===== src/rtl/gray_updown_counter_if.sv =====
// Control and count bus of the up/down Gray counter.
// The master drives the controls; the slave (counter) drives the counts.
interface gray_updown_counter_if #(
    parameter int WIDTH = 4
) ();
    logic             en;
    logic             up;
    logic             load;
    logic [WIDTH-1:0] load_gray;
    logic [WIDTH-1:0] bin_count;
    logic [WIDTH-1:0] gray_count;
    logic             tc;

    modport master (
        output en, up, load, load_gray,
        input  bin_count, gray_count, tc
    );

    modport slave (
        input  en, up, load, load_gray,
        output bin_count, gray_count, tc
    );
endinterface


===== src/rtl/gray_updown_counter.sv =====
// Parametrised up/down counter keeping a binary count and its registered
// Gray image, with parallel Gray load and wrap or saturate at the range ends.
module gray_updown_counter #(
    parameter int          WIDTH    = 4,
    parameter bit          SATURATE = 1'b0,
    parameter logic [31:0] INIT     = 32'd0
) (
    input  logic                  clk,
    input  logic                  rst,
    gray_updown_counter_if.slave  bus
);

    localparam logic [WIDTH-1:0] MAX    = '1;
    localparam logic [WIDTH-1:0] INIT_B = INIT[WIDTH-1:0];

    logic [WIDTH-1:0] b_q, b_d;
    logic [WIDTH-1:0] g_q;
    logic             tc_q, tc_d;

    function automatic logic [WIDTH-1:0] bin2gray(input logic [WIDTH-1:0] v);
        return v ^ (v >> 1);
    endfunction

    function automatic logic [WIDTH-1:0] gray2bin(input logic [WIDTH-1:0] g);
        logic [WIDTH-1:0] v;
        v[WIDTH-1] = g[WIDTH-1];
        for (int i = WIDTH - 2; i >= 0; i--) begin
            v[i] = v[i+1] ^ g[i];
        end
        return v;
    endfunction

    // NOTE: defaults first so every path assigns b_d and tc_d; no latch is inferred.
    always_comb begin
        b_d  = b_q;
        tc_d = 1'b0;
        if (bus.load) begin
            b_d = gray2bin(bus.load_gray);
        end else if (bus.en) begin
            if (bus.up) begin
                if (b_q == MAX) begin
                    tc_d = 1'b1;
                    b_d  = SATURATE ? MAX : '0;
                end else begin
                    b_d = b_q + 1'b1;
                end
            end else begin
                if (b_q == '0) begin
                    tc_d = 1'b1;
                    b_d  = SATURATE ? '0 : MAX;
                end else begin
                    b_d = b_q - 1'b1;
                end
            end
        end
    end

    // Gray is registered from the next binary value so both outputs change
    // on the same edge and the Gray output is glitch-free for a CDC reader.
    // NOTE: non-blocking assignments keep all three registers updating in parallel.
    always_ff @(posedge clk) begin
        if (rst) begin
            b_q  <= INIT_B;
            g_q  <= bin2gray(INIT_B);
            tc_q <= 1'b0;
        end else begin
            b_q  <= b_d;
            g_q  <= bin2gray(b_d);
            tc_q <= tc_d;
        end
    end

    assign bus.bin_count  = b_q;
    assign bus.gray_count = g_q;
    assign bus.tc         = tc_q;

endmodule


===== src/flat_wrapper.sv =====
// flat-port wrapper written by rule: the top's interface ports become plain ports
module gray_updown_counter_flat 
#(
    parameter int          WIDTH    = 4,
    parameter bit          SATURATE = 1'b0,
    parameter logic [31:0] INIT     = 32'd0
)
  (clk, rst, bus_en, bus_up, bus_load, bus_load_gray, bus_bin_count, bus_gray_count, bus_tc);
  gray_updown_counter_if #(.WIDTH(WIDTH)) bus_i ();
  input  logic clk;
  input  logic rst;
  input wire logic [$bits(bus_i.en)-1:0] bus_en;
  input wire logic [$bits(bus_i.up)-1:0] bus_up;
  input wire logic [$bits(bus_i.load)-1:0] bus_load;
  input wire logic [$bits(bus_i.load_gray)-1:0] bus_load_gray;
  output wire logic [$bits(bus_i.bin_count)-1:0] bus_bin_count;
  output wire logic [$bits(bus_i.gray_count)-1:0] bus_gray_count;
  output wire logic [$bits(bus_i.tc)-1:0] bus_tc;
  assign bus_i.en = bus_en;
  assign bus_i.up = bus_up;
  assign bus_i.load = bus_load;
  assign bus_i.load_gray = bus_load_gray;
  assign bus_bin_count = bus_i.bin_count;
  assign bus_gray_count = bus_i.gray_count;
  assign bus_tc = bus_i.tc;
  gray_updown_counter #(.WIDTH(WIDTH), .SATURATE(SATURATE), .INIT(INIT)) u_core (.clk(clk), .rst(rst), .bus(bus_i));
endmodule

===== config.mk =====
export PLATFORM = asap7
export DESIGN_NAME = gray_updown_counter_flat
export DESIGN_NICKNAME = d
export VERILOG_FILES = /design/src/rtl/gray_updown_counter_if.sv /design/src/rtl/gray_updown_counter.sv /design/src/flat_wrapper.sv
export SDC_FILE = /design/constraint.sdc
export NUM_CORES = 1
export LEC_CHECK = 0
export ABC_CLOCK_PERIOD_IN_PS = 590
export BUFFER_PORTS_ARGS = -buffer_cell BUFx2_ASAP7_75t_R
export CORE_ASPECT_RATIO = 1.4
export CORE_MARGIN = 1
export CORE_UTILIZATION = 25
export CORNER = WC
export DETAILED_ROUTE_END_ITERATION = 8
export SLEW_MARGIN = 0
export SYNTH_ARGS = -nofsm -noshare
export SYNTH_HDL_FRONTEND = slang
export SYNTH_SLANG_ARGS = --single-unit

===== constraint.sdc =====
# times in ps, capacitances in fF
create_clock -name clk -period 590 [get_ports clk]
set_input_delay 29.5 -clock clk [delete_from_list [all_inputs] [get_ports clk]]
set_output_delay 29.5 -clock clk [all_outputs]
set_load 2 [all_outputs]

### Word level (Yosys, flattened, before mapping)

Index checks and enable logic that the tools add are counted.
W data, S select, Z words.

* reduce and logical (&&, ||, !) cells: 2
* multiplexer cells: 8
* equal/unequal tests: 1
* bitwise logic cells: 5
* add/sub/neg operators: 2

Operators by type and width (count)
* $mux W4: 5
* $add A4 B1 Y4 const B: 1
* $eq A4 B4 Y1 const B: 1
* $logic_not A4 Y1: 1
* $sub A4 B1 Y4 const B: 1
* $xor A4 B3 Y4: 1
* $mux W1: 3
* $reduce_or A3 Y1: 1
* $xor A1 B1 Y1: 3
* $not A1 Y1: 1

* input bits: 9
* bits in registers: 9
* logic and storage cells: 21
* output and inout port bits: 9

### Logic depth before layout (Yosys ltp)

Gate-level depths: netlist (run 1).

* word-level depth: 6
* gate-level depth with buffers: 6
* gate-level depth less buffers: 6

### Least setup slack after synthesis (run 1)

OpenSTA, ideal clock, no wires.

* path type: flip-flop to flip-flop
* from: register u_core.b_q[0] (netlist: u_core.bus.bin_count[0])
* to: register u_core.g_q[0] (netlist: u_core.bus.gray_count[0])
* clock period less this slack: 376.2 ps
* slack: 213.8 ps
* library setup time: 29.4 ps
* arrival: 346.8 ps
* path buffers: 0
* required time: 560.6 ps
* stages on the path, launching flop included: 7
* cell sequence: DFFHQNx1 XOR2x2 AND2x2 XNOR2x2 AO21x2 XNOR2x1 NOR2x2

* word-level cells in the longest chain between the ends: 6
* elaborated cells between the ends (all ways): 10
* classes of those cells: add/sub: 2; eq/ne: 1; mux: 5; bitwise: 1; reduce/logical: 1

Ends and longest elaborated chain
* start: declaration: RTL line gray_updown_counter.sv:16 `logic [WIDTH-1:0] b_q, b_d;`
* start signal: assignment: RTL line gray_updown_counter.sv:63 `b_q <= INIT_B;`
* start signal: assignment: RTL line gray_updown_counter.sv:67 `b_q <= b_d;`
* $sub A4 B1 Y4 (tied with other cells): RTL line gray_updown_counter.sv:52 `b_d = b_q - 1'b1;`
* $mux W4 (on tied branches): RTL line gray_updown_counter.sv:48, gray_updown_counter.sv:41
* $mux W4: RTL line gray_updown_counter.sv:40 `if (bus.up) begin`
* $mux W4 (*): RTL line gray_updown_counter.sv:39 `end else if (bus.en) begin`
* $mux W4 (*): RTL line gray_updown_counter.sv:37 `if (bus.load) begin`
* $xor A4 B3 Y4 (*): RTL line gray_updown_counter.sv:21 `return v ^ (v >> 1);`
* end signal: assignment: RTL line gray_updown_counter.sv:64 `g_q <= bin2gray(INIT_B);`
* end signal: assignment: RTL line gray_updown_counter.sv:68 `g_q <= bin2gray(b_d);`
* end: declaration: RTL line gray_updown_counter.sv:17 `logic [WIDTH-1:0] g_q;`

Every way passes the cells marked *; elsewhere a longest branch is shown, timed or not.
A chain may end at the register's enable or synchronous reset.

### Worst setup path in the final report (run 1)

* from: register u_core.b_q[0] (netlist: u_core.bus.bin_count[0])
* to: register u_core.g_q[1] (netlist: u_core.bus.gray_count[1])

* word-level cells in the longest chain between the ends: 6
* elaborated cells between the ends (all ways): 10
* classes of those cells: add/sub: 2; eq/ne: 1; mux: 5; bitwise: 1; reduce/logical: 1

Ends and longest elaborated chain (RTL line)
* $sub A4 B1 Y4 (tied with other cells): gray_updown_counter.sv:52
* $mux W4 (on tied branches): gray_updown_counter.sv:48, gray_updown_counter.sv:41
* $mux W4 (*): gray_updown_counter.sv:40
* $mux W4 (*): gray_updown_counter.sv:39
* $mux W4 (*): gray_updown_counter.sv:37
* $xor A4 B3 Y4 (*): gray_updown_counter.sv:21

Marked as above.

==> flow_metrics.tcl, run 1 <==
set metrics [dict create \
    tns_ps 0 \
    tritoncts "done" \
    grt_usage 0.0322 \
    ant_nets 0 \
    cts.path.max_buffers 2 \
    diodes 0 \
    place_area_um2 10.1 \
    io_buffers 17 \
    cts_setup_buffers 0 \
    dr.pass1.iters 3 \
    outcome "finished, final reports clean" \
    postSynthAreaPerCell_um2 0.127 \
    nets 90 \
    insertion_delay_ps 54 \
    drt_iter0_drc 4 \
    dp_slack_ps 206 \
    internal_power_w 0.0000279 \
    cts_resized 0 \
    layout_setup_ws_ps 207 \
    gr-total-overflow 0 \
    drc 0 \
    finalCriticalPeriod_ps 383 \
    finalSetupViolCount 0 \
    postSynthCellCount 60 \
    synth_nets 69 \
    rsz0062_at_grt "no" \
    routedWlPerCell_um 0.992 \
    start_util 0.267 \
    cts.sinks 8 \
    via_per_inst 4.06 \
    crit_type "register to register" \
    num_io_pins 18 \
    combinationalPowerShare 0.398 \
    final_common_cell "BUFx2" \
    cts_root_buf "BUFx2" \
    start_kind "register" \
    coreArea_um2 28.5 \
    netlist.area_leader.share 0.307 \
    yosysWarnings 1 \
    p_sw_frac 0.312 \
    yosys_register_bits 8 \
    peakVddDrop_mv 1.58 \
    hold_viol 0 \
    yosysSeqAreaShare 0.307 \
    skew_ps 2.85 \
    slew_violations 0 \
    die_y_um 8.53 \
    grt_pass1_vias 534 \
    htree_levels 1 \
    syn-cell-area_um2 7.61 \
    reg2reg_slack_ps 207 \
    leakagePower_nw 110 \
    yosys-top-cells-area "DFFHQNx1, XNOR2x1, AND2x2, INVx1, NOR2x1" \
    power_switching_w 0.0000127 \
    slew_headroom 0.702 \
    row_count 23 \
    end_kind "register" \
    worst_pin_slew_ps 95.4 \
    post-route-util 0.363 \
    seq_power_share 0.402 \
    routed_wl_um 124 \
    required_ps 641 \
    yosysTopAreaCell "DFFHQNx1" \
    cts_hold_buf 0 \
    max_freq_mhz 2610 \
    synth_cell_types 23 \
    min_period_over_period 0.649 \
    maxCapViolations 0 \
    numCtsBuffers 3 \
    clkPwrFrac 0.199 \
    grt_max_degree 8 \
    fillers 153 \
    whs_ps 6.70 \
    dp_hpwl_um 109 \
    design_area_um2 10.3 \
    grt_pass1_wl_um 225 \
    cp_max_fo 6 \
    crit_arrival_ps 434 \
    final_cell_mix "BUFx2, INVx1, DFFHQNx1, AND2x2, NOR2x1" \
    dieArea_um2 56.8 \
    clkTransAtPathRegs_ps 23 \
    via_count 508 \
    place.gp.congestion 0.459 \
    power_density_mw_per_mm2 3930 \
    drive_gt1_frac 0.506 \
    min_path_type "input port to register" \
    die_x_um 6.66 \
    area_delta_synth_final_pct 35.8 \
]
[power groups by stage]
stage	combinational (W)	clock, W	sequential [W]
4_1_cts	0.0000164	0.00000823	0.0000164
3_5_place_dp	0.0000163	0	0.0000168
2_1_floorplan	0.0000125	0	0.0000167
6_report	0.0000162	0.00000809	0.0000164
3_3_place_gp	0.0000163	0	0.0000168
5_1_grt	0.0000171	0.00000878	0.0000164
[cell usage after synthesis]
cell,number
INVx1,10
DFFHQNx1,8
AND2x2,6
NOR2x1,5
AND3x1,4
XNOR2x1,4
AND2x4,2
AO21x1,2
NOR2x2,2
OAI21x1,2
XNOR2x2,2
XOR2x2,2
AND4x1,1
AND4x2,1
AO21x2,1
AO221x2,1
BUFx2,1
INVx2,1
OA211x2,1
OA21x2,1
OR3x1,1
OR4x1,1
XOR2x1,1
[final timing paths]
check / startpoint / end / cells after the start
max: u_core.bus.bin_count[0]$_SDFF_PP0_ / u_core.bus.gray_count[1]$_SDFF_PP0_ / 6
min: rst / u_core.bus.gray_count[0]$_SDFF_PP0_ / 2
max reg2reg: u_core.bus.bin_count[0]$_SDFF_PP0_ / u_core.bus.gray_count[1]$_SDFF_PP0_ / 6
min reg2reg: u_core.bus.gray_count[3]$_SDFF_PP0_ / u_core.bus.tc$_SDFF_PP0_ / 3
[critical path: stages, from the launching register on]
cell and delay [ps]:
DFFHQNx1 115, XOR2x2 64, AND2x2 29, XNOR2x2 51, AO21x2 47, XOR2x1 43, AND2x4 30
[flip-flops by register name, summed over array words and instances (netlist names)]
name and cells:
u_core.bus.gray_count 4, u_core.bus.bin_count 3, u_core.bus.tc 1
[metrics by stage]
| step | std cells | total power [W] |
|---|---|---|
| 3_5_place_dp | 122 | 0.0000331 |
| 5_1_grt | 125 | 0.0000423 |
| 3_3_place_gp | 122 | 0.0000331 |
| 6_report | 125 | 0.0000406 |
| 4_1_cts | 125 | 0.0000410 |
| 2_1_floorplan | 60 | 0.0000292 |
[logic make-up (layout without fill, tap and decap cells)]
group | Yosys count | count (layout) | share of synthesized area
and+or+nand+nor | 23 | 23 | 0.303
xor gates and xnor gates | 9 | 9 | 0.199
buffers and inverters | 12 | 31 | 0.0747
DFF | 8 | 8 | 0.307
AOI/OAI and AO/OA | 8 | 8 | 0.117
[per-layer routing]
layer	routed length, um	GRT usage	up-vias
M6	0	0	0
M7	0	0	-
M3	56	0.0590	25
M2	42	0.0620	254
M4	15	0.0137	11
M5	9	0.0245	0
M1	-	-	218
[cell type report]
type                    count  area, um^2  share of cell area
clock buffers               3       0.219              0.0212
inverters                  11       0.496              0.0480
multi-input cells          40        4.71               0.456
flip-flops and latches      8        2.33               0.226
well taps                  46        1.34               0.130
repair buffers             17        1.24               0.120
(Power assumes the default switching activity.)
==> inputs of run 2 (changes only) <==
- ABC_CLOCK_PERIOD_IN_PS: 590 -> 342
- clock period: 590 -> 342 ps (I/O delays scaled with it)
==> run 2 against run 1 <==
Compared with the run above:
- largest cell class unchanged
- final cell count is 7.2% higher
- register-to-register slack worse by 240 ps
- the run now ends with negative setup slack unresolved
- total power rose by 80%
- die area unchanged
- worst hold slack got worse by 2.5 ps
- highest routed layer unchanged
- sequential share of layout area fell by 1.4 points
- utilization rose by 2.4 points
==> flow_metrics.tcl, run 2 (same netlist as run 1, synthesis figures left out) <==
set metrics [dict create \
    io_buffers 17 \
    wl_m3_um 61 \
    via_count 553 \
    required_ps 392 \
    dieArea_um2 56.8 \
    grt_pass1_wl_um 227 \
    cp_max_fo 5 \
    seq_power_share 0.385 \
    min_period_over_period 1.10 \
    violations "negative setup slack" \
    diodes 0 \
    crit_arrival_ps 427 \
    finalNonFillerCells 134 \
    dp_hpwl_um 114 \
    power_switching_w 0.0000225 \
    drive_gt1_frac 0.557 \
    internal_power_w 0.0000505 \
    min_path_type "input port to register" \
    row_count 23 \
    max_freq_mhz 2650 \
    start_util 0.267 \
    dr.pass1.iters 2 \
    tritoncts "done" \
    gr-total-overflow 0 \
    slew_headroom 0.737 \
    p_sw_frac 0.307 \
    coreArea_um2 28.5 \
    die_y_um 8.53 \
    ant_nets 0 \
    outcome "complete, but fails checks" \
    seqCellArea_um2 2.33 \
    routedWlPerCell_um 0.993 \
    power_density_mw_per_mm2 6640 \
    numCtsBuffers 3 \
    insertion_delay_ps 55 \
    finalCriticalPeriod_ps 377 \
    placed_cells 130 \
    combinationalPowerShare 0.426 \
    clkTransAtPathRegs_ps 23 \
    grt_usage 0.0332 \
    grt_max_degree 8 \
    slew_violations 0 \
    routed_wl_um 133 \
    peakVddDrop_mv 3.43 \
    layout_setup_ws_ps -35.0 \
    drc 0 \
    num_io_pins 18 \
    place.gp.congestion 0.462 \
    m2_length_um 47 \
    cts.path.max_buffers 2 \
    dp_slack_ps -37.1 \
    end_kind "register" \
    top_layer "M5" \
    nets 99 \
    leakagePower_nw 121 \
    crit_type "register to register" \
    die_x_um 6.66 \
    area_delta_synth_final_pct 44.6 \
    m4_length_um 14 \
    via_per_inst 4.13 \
    largest_reg_flops 4 \
    rsz0062_at_grt "yes" \
    finalSetupViolCount 5 \
    multi_input_area_um2 4.71 \
    cts_root_buf "BUFx2" \
    start_kind "register" \
    cts.sinks 8 \
    final_cell_mix "BUFx2, INVx1, DFFHQNx1, AND2x2, NOR2x1" \
    clkPwrFrac 0.189 \
    worst_pin_slew_ps 84.2 \
    cts_resized 0 \
    skew_ps 3.75 \
    grt_pass1_vias 576 \
    fillers 161 \
    htree_levels 1 \
    final_common_cell "BUFx2" \
    maxCapViolations 0 \
    hold_viol 0 \
    drt_iter0_drc 12 \
]
==> run 2: cell type report <==
cell class	instances	share of cell area
Multi-Input combinational cell	40	0.428
Timing Repair Buffer	26	0.174
Inverter	11	0.0450
Tap cell	46	0.122
Sequential cell	8	0.212
Clock buffer	3	0.0199
==> run 2: worst max-delay path, cell delays in order, from the launching register on <==
cell and delay, ps:
DFFHQNx1 109, XOR2x2 63, AND2x2 30, XNOR2x2 52, AO21x2 46, XOR2x1 42
AND2x4 30
==> run 2: worst paths after layout <==
kind                                         end  slack (ps)                                start  depth (start not counted)
max          u_core.bus.gray_count[1]$_SDFF_PP0_         -35   u_core.bus.bin_count[0]$_SDFF_PP0_                          6
max reg2reg  u_core.bus.gray_count[1]$_SDFF_PP0_         -35   u_core.bus.bin_count[0]$_SDFF_PP0_                          6
min                     u_core.bus.tc$_SDFF_PP0_           4                               bus_en                          2
min reg2reg             u_core.bus.tc$_SDFF_PP0_         142  u_core.bus.gray_count[3]$_SDFF_PP0_                          3
==> run 2: routing by layer <==
metal,vias up,track usage
M1,238,-
M3,27,0.0641
M7,-,0
M2,280,0.0565
M6,0,0
M4,8,0.0205
M5,0,0.0230
==> run 2: repair_timing <==
item | 4_1_cts | 5_1_grt
setup buffers | 0 | 0
hold buffers | 1 | 0
setup endpoints to repair | 5 | 7
hold endpoints to repair | 4 | 0
cloned | 0 | 0
==> run 2: through the flow <==
step	area, um^2	setup TNS [ps]	total power, W	hold WS (ps)	util
floorplan	7.61	-85.8	0.0000502	10.5	-
global route	11.0	-176	0.0000762	3.75	0.386
detailed placement	10.7	-148	0.0000601	56.1	0.376
finish	11.0	-128	0.0000731	4.18	0.386
CTS	11.0	-138	0.0000740	4.09	0.386
global placement	10.7	-112	0.0000600	56.0	0.376
==> run 2: power groups by stage <==
stage	Clock, W	Sequential (W)	Combinational [W]
after detailed placement	0	0.0000289	0.0000313
after CTS	0.0000142	0.0000282	0.0000316
final	0.0000138	0.0000281	0.0000312
after global routing	0.0000151	0.0000283	0.0000327
after floorplan	0	0.0000287	0.0000215
after global placement	0	0.0000288	0.0000312
==> inputs of run 3 (changes only) <==
- REMOVE_ABC_BUFFERS: default -> 1
==> run 3 against run 2 <==
Compared with the run above:
- the run still ends with negative setup slack unresolved
- final cell count down 0.75%
- critical endpoint unchanged
- routed wire length unchanged
- clock skew down 0.88 ps
- utilization up 0.31 points
- clock-buffer cell count unchanged
- clock power up 4%
- largest power group unchanged
- die area unchanged
- combinational power up 3%
==> flow_metrics.tcl, run 3 (same netlist as run 1, synthesis figures left out) <==
set metrics [dict create \
    ant_nets 0 \
    slew_headroom 0.752 \
    slowest_stage "DFFHQNx1" \
    row_count 23 \
    dp_hpwl_um 115 \
    path_cells "BUFx3 -> AND3x1 -> OA211x2 -> AO221x2 -> XOR2x1 -> AND2x4" \
    cp_max_fo 4 \
    start_util 0.267 \
    die_x_um 6.66 \
    required_ps 394 \
    area_delta_synth_final_pct 45.8 \
    htree_levels 1 \
    drt_iter0_drc 9 \
    grt_max_degree 8 \
    gr-total-overflow 0 \
    numCtsBuffers 3 \
    rsz0062_at_grt "yes" \
    power_switching_w 0.0000230 \
    place_area_um2 10.6 \
    whs_ps 3.21 \
    dieArea_um2 56.8 \
    via_count 542 \
    end_kind "register" \
    finalSetupViolCount 6 \
    power_density_mw_per_mm2 6710 \
    routedWlPerCell_um 1.00 \
    crit_type "register to register" \
    io_buffers 17 \
    leakagePower_nw 124 \
    worst_pin_slew_ps 79.3 \
    grt_usage 0.0340 \
    crit_family "compound AO/OA/AOI/OAI gates" \
    skew_ps 2.86 \
    cts.path.max_buffers 2 \
    clkTransAtPathRegs_ps 24 \
    internal_power_w 0.0000513 \
    routed_wl_um 133 \
    final_cell_mix "BUFx2, INVx1, DFFHQNx1, AND2x2, NOR2x1" \
    design_area_um2 11.1 \
    largest_reg_flops 4 \
    finalCriticalPeriod_ps 370 \
    max_freq_mhz 2700 \
    drive_gt1_frac 0.563 \
    via_per_inst 4.08 \
    critical-path-max-stage-delay_ps 104 \
    layout_setup_ws_ps -27.8 \
    diodes 0 \
    final_common_cell "BUFx2" \
    tns_ps -122 \
    peakVddDrop_mv 2.85 \
    cts_root_buf "BUFx2" \
    outcome "complete, but fails checks" \
    crit_arrival_ps 422 \
    place.gp.congestion 0.491 \
    die_y_um 8.53 \
    cts.sinks 8 \
    maxCapViolations 0 \
    hold_viol 0 \
    tritoncts "done" \
    dp_slack_ps -29.3 \
    grt_pass1_wl_um 235 \
    dr.pass1.iters 2 \
    start_kind "register" \
    seq_power_share 0.378 \
    violations "negative setup slack" \
    min_period_over_period 1.08 \
    combinationalPowerShare 0.430 \
    coreArea_um2 28.5 \
    grt_pass1_vias 582 \
    num_io_pins 18 \
    nets 98 \
    cp_num_buf_inv 1 \
    drc 0 \
    p_sw_frac 0.309 \
    slew_violations 0 \
    total_power_w 0.0000744 \
    min_path_type "input port to register" \
    clkPwrFrac 0.192 \
    insertion_delay_ps 54 \
]
## run 3: cell count changes in the layout (fill, tap and decap cells not counted)
cell / delta
AND2x2: -1
BUFx3: +1
BUFx6f: +1
AND3x2: +1
BUFx2: -3
AND3x1: -1
AND2x4: +1
## run 3: path summary, 6_finish.rpt
path / from / endpoint / slack (ps) / depth (start not counted)
worst max-delay path: u_core.bus.bin_count[0]$_SDFF_PP0_ / u_core.bus.gray_count[1]$_SDFF_PP0_ / -28 / 6
worst min-delay path: bus_en / u_core.bus.tc$_SDFF_PP0_ / 3 / 2
worst max register to register: u_core.bus.bin_count[0]$_SDFF_PP0_ / u_core.bus.gray_count[1]$_SDFF_PP0_ / -28 / 6
worst min register to register: u_core.bus.gray_count[3]$_SDFF_PP0_ / u_core.bus.tc$_SDFF_PP0_ / 147 / 3
## run 3: power by group through the flow
stage / sequential [W] / clock, W / combinational, W
2_1_floorplan: 0.0000287 / 0 / 0.0000213
3_3_place_gp: 0.0000288 / 0 / 0.0000308
3_5_place_dp: 0.0000288 / 0 / 0.0000308
4_1_cts: 0.0000281 / 0.0000144 / 0.0000316
5_1_grt: 0.0000283 / 0.0000155 / 0.0000336
6_report: 0.0000281 / 0.0000143 / 0.0000320
## run 3: per-stage QoR
step	instances	utilization
finish	133	0.389
detailed placement	128	0.371
CTS	133	0.385
global route	133	0.389
global placement	128	0.371
floorplan	59	-
## run 3: layout make-up
type	instances	area [um^2]
Sequential cell	8	2.33
Multi-Input combinational cell	40	4.78
Inverter	11	0.496
Timing Repair Buffer	25	1.92
Tap cell	46	1.34
Clock buffer	3	0.219
Fill cell	158	17.4
## run 3: what timing repair did
item / CTS / global route
gates resized for setup: 1 / 3
setup endpoints to repair: 5 / 7
hold buffers: 1 / 0
setup buffers: 1 / 0
endpoints found under the hold margin: 4 / 0
pin swaps: 1 / 0
## run 3: layer usage
layer,GRT usage,routed length [um]
M7,0,0
M6,0,0
M5,0.0192,6
M4,0.0198,15
M3,0.0658,60
M2,0.0628,50
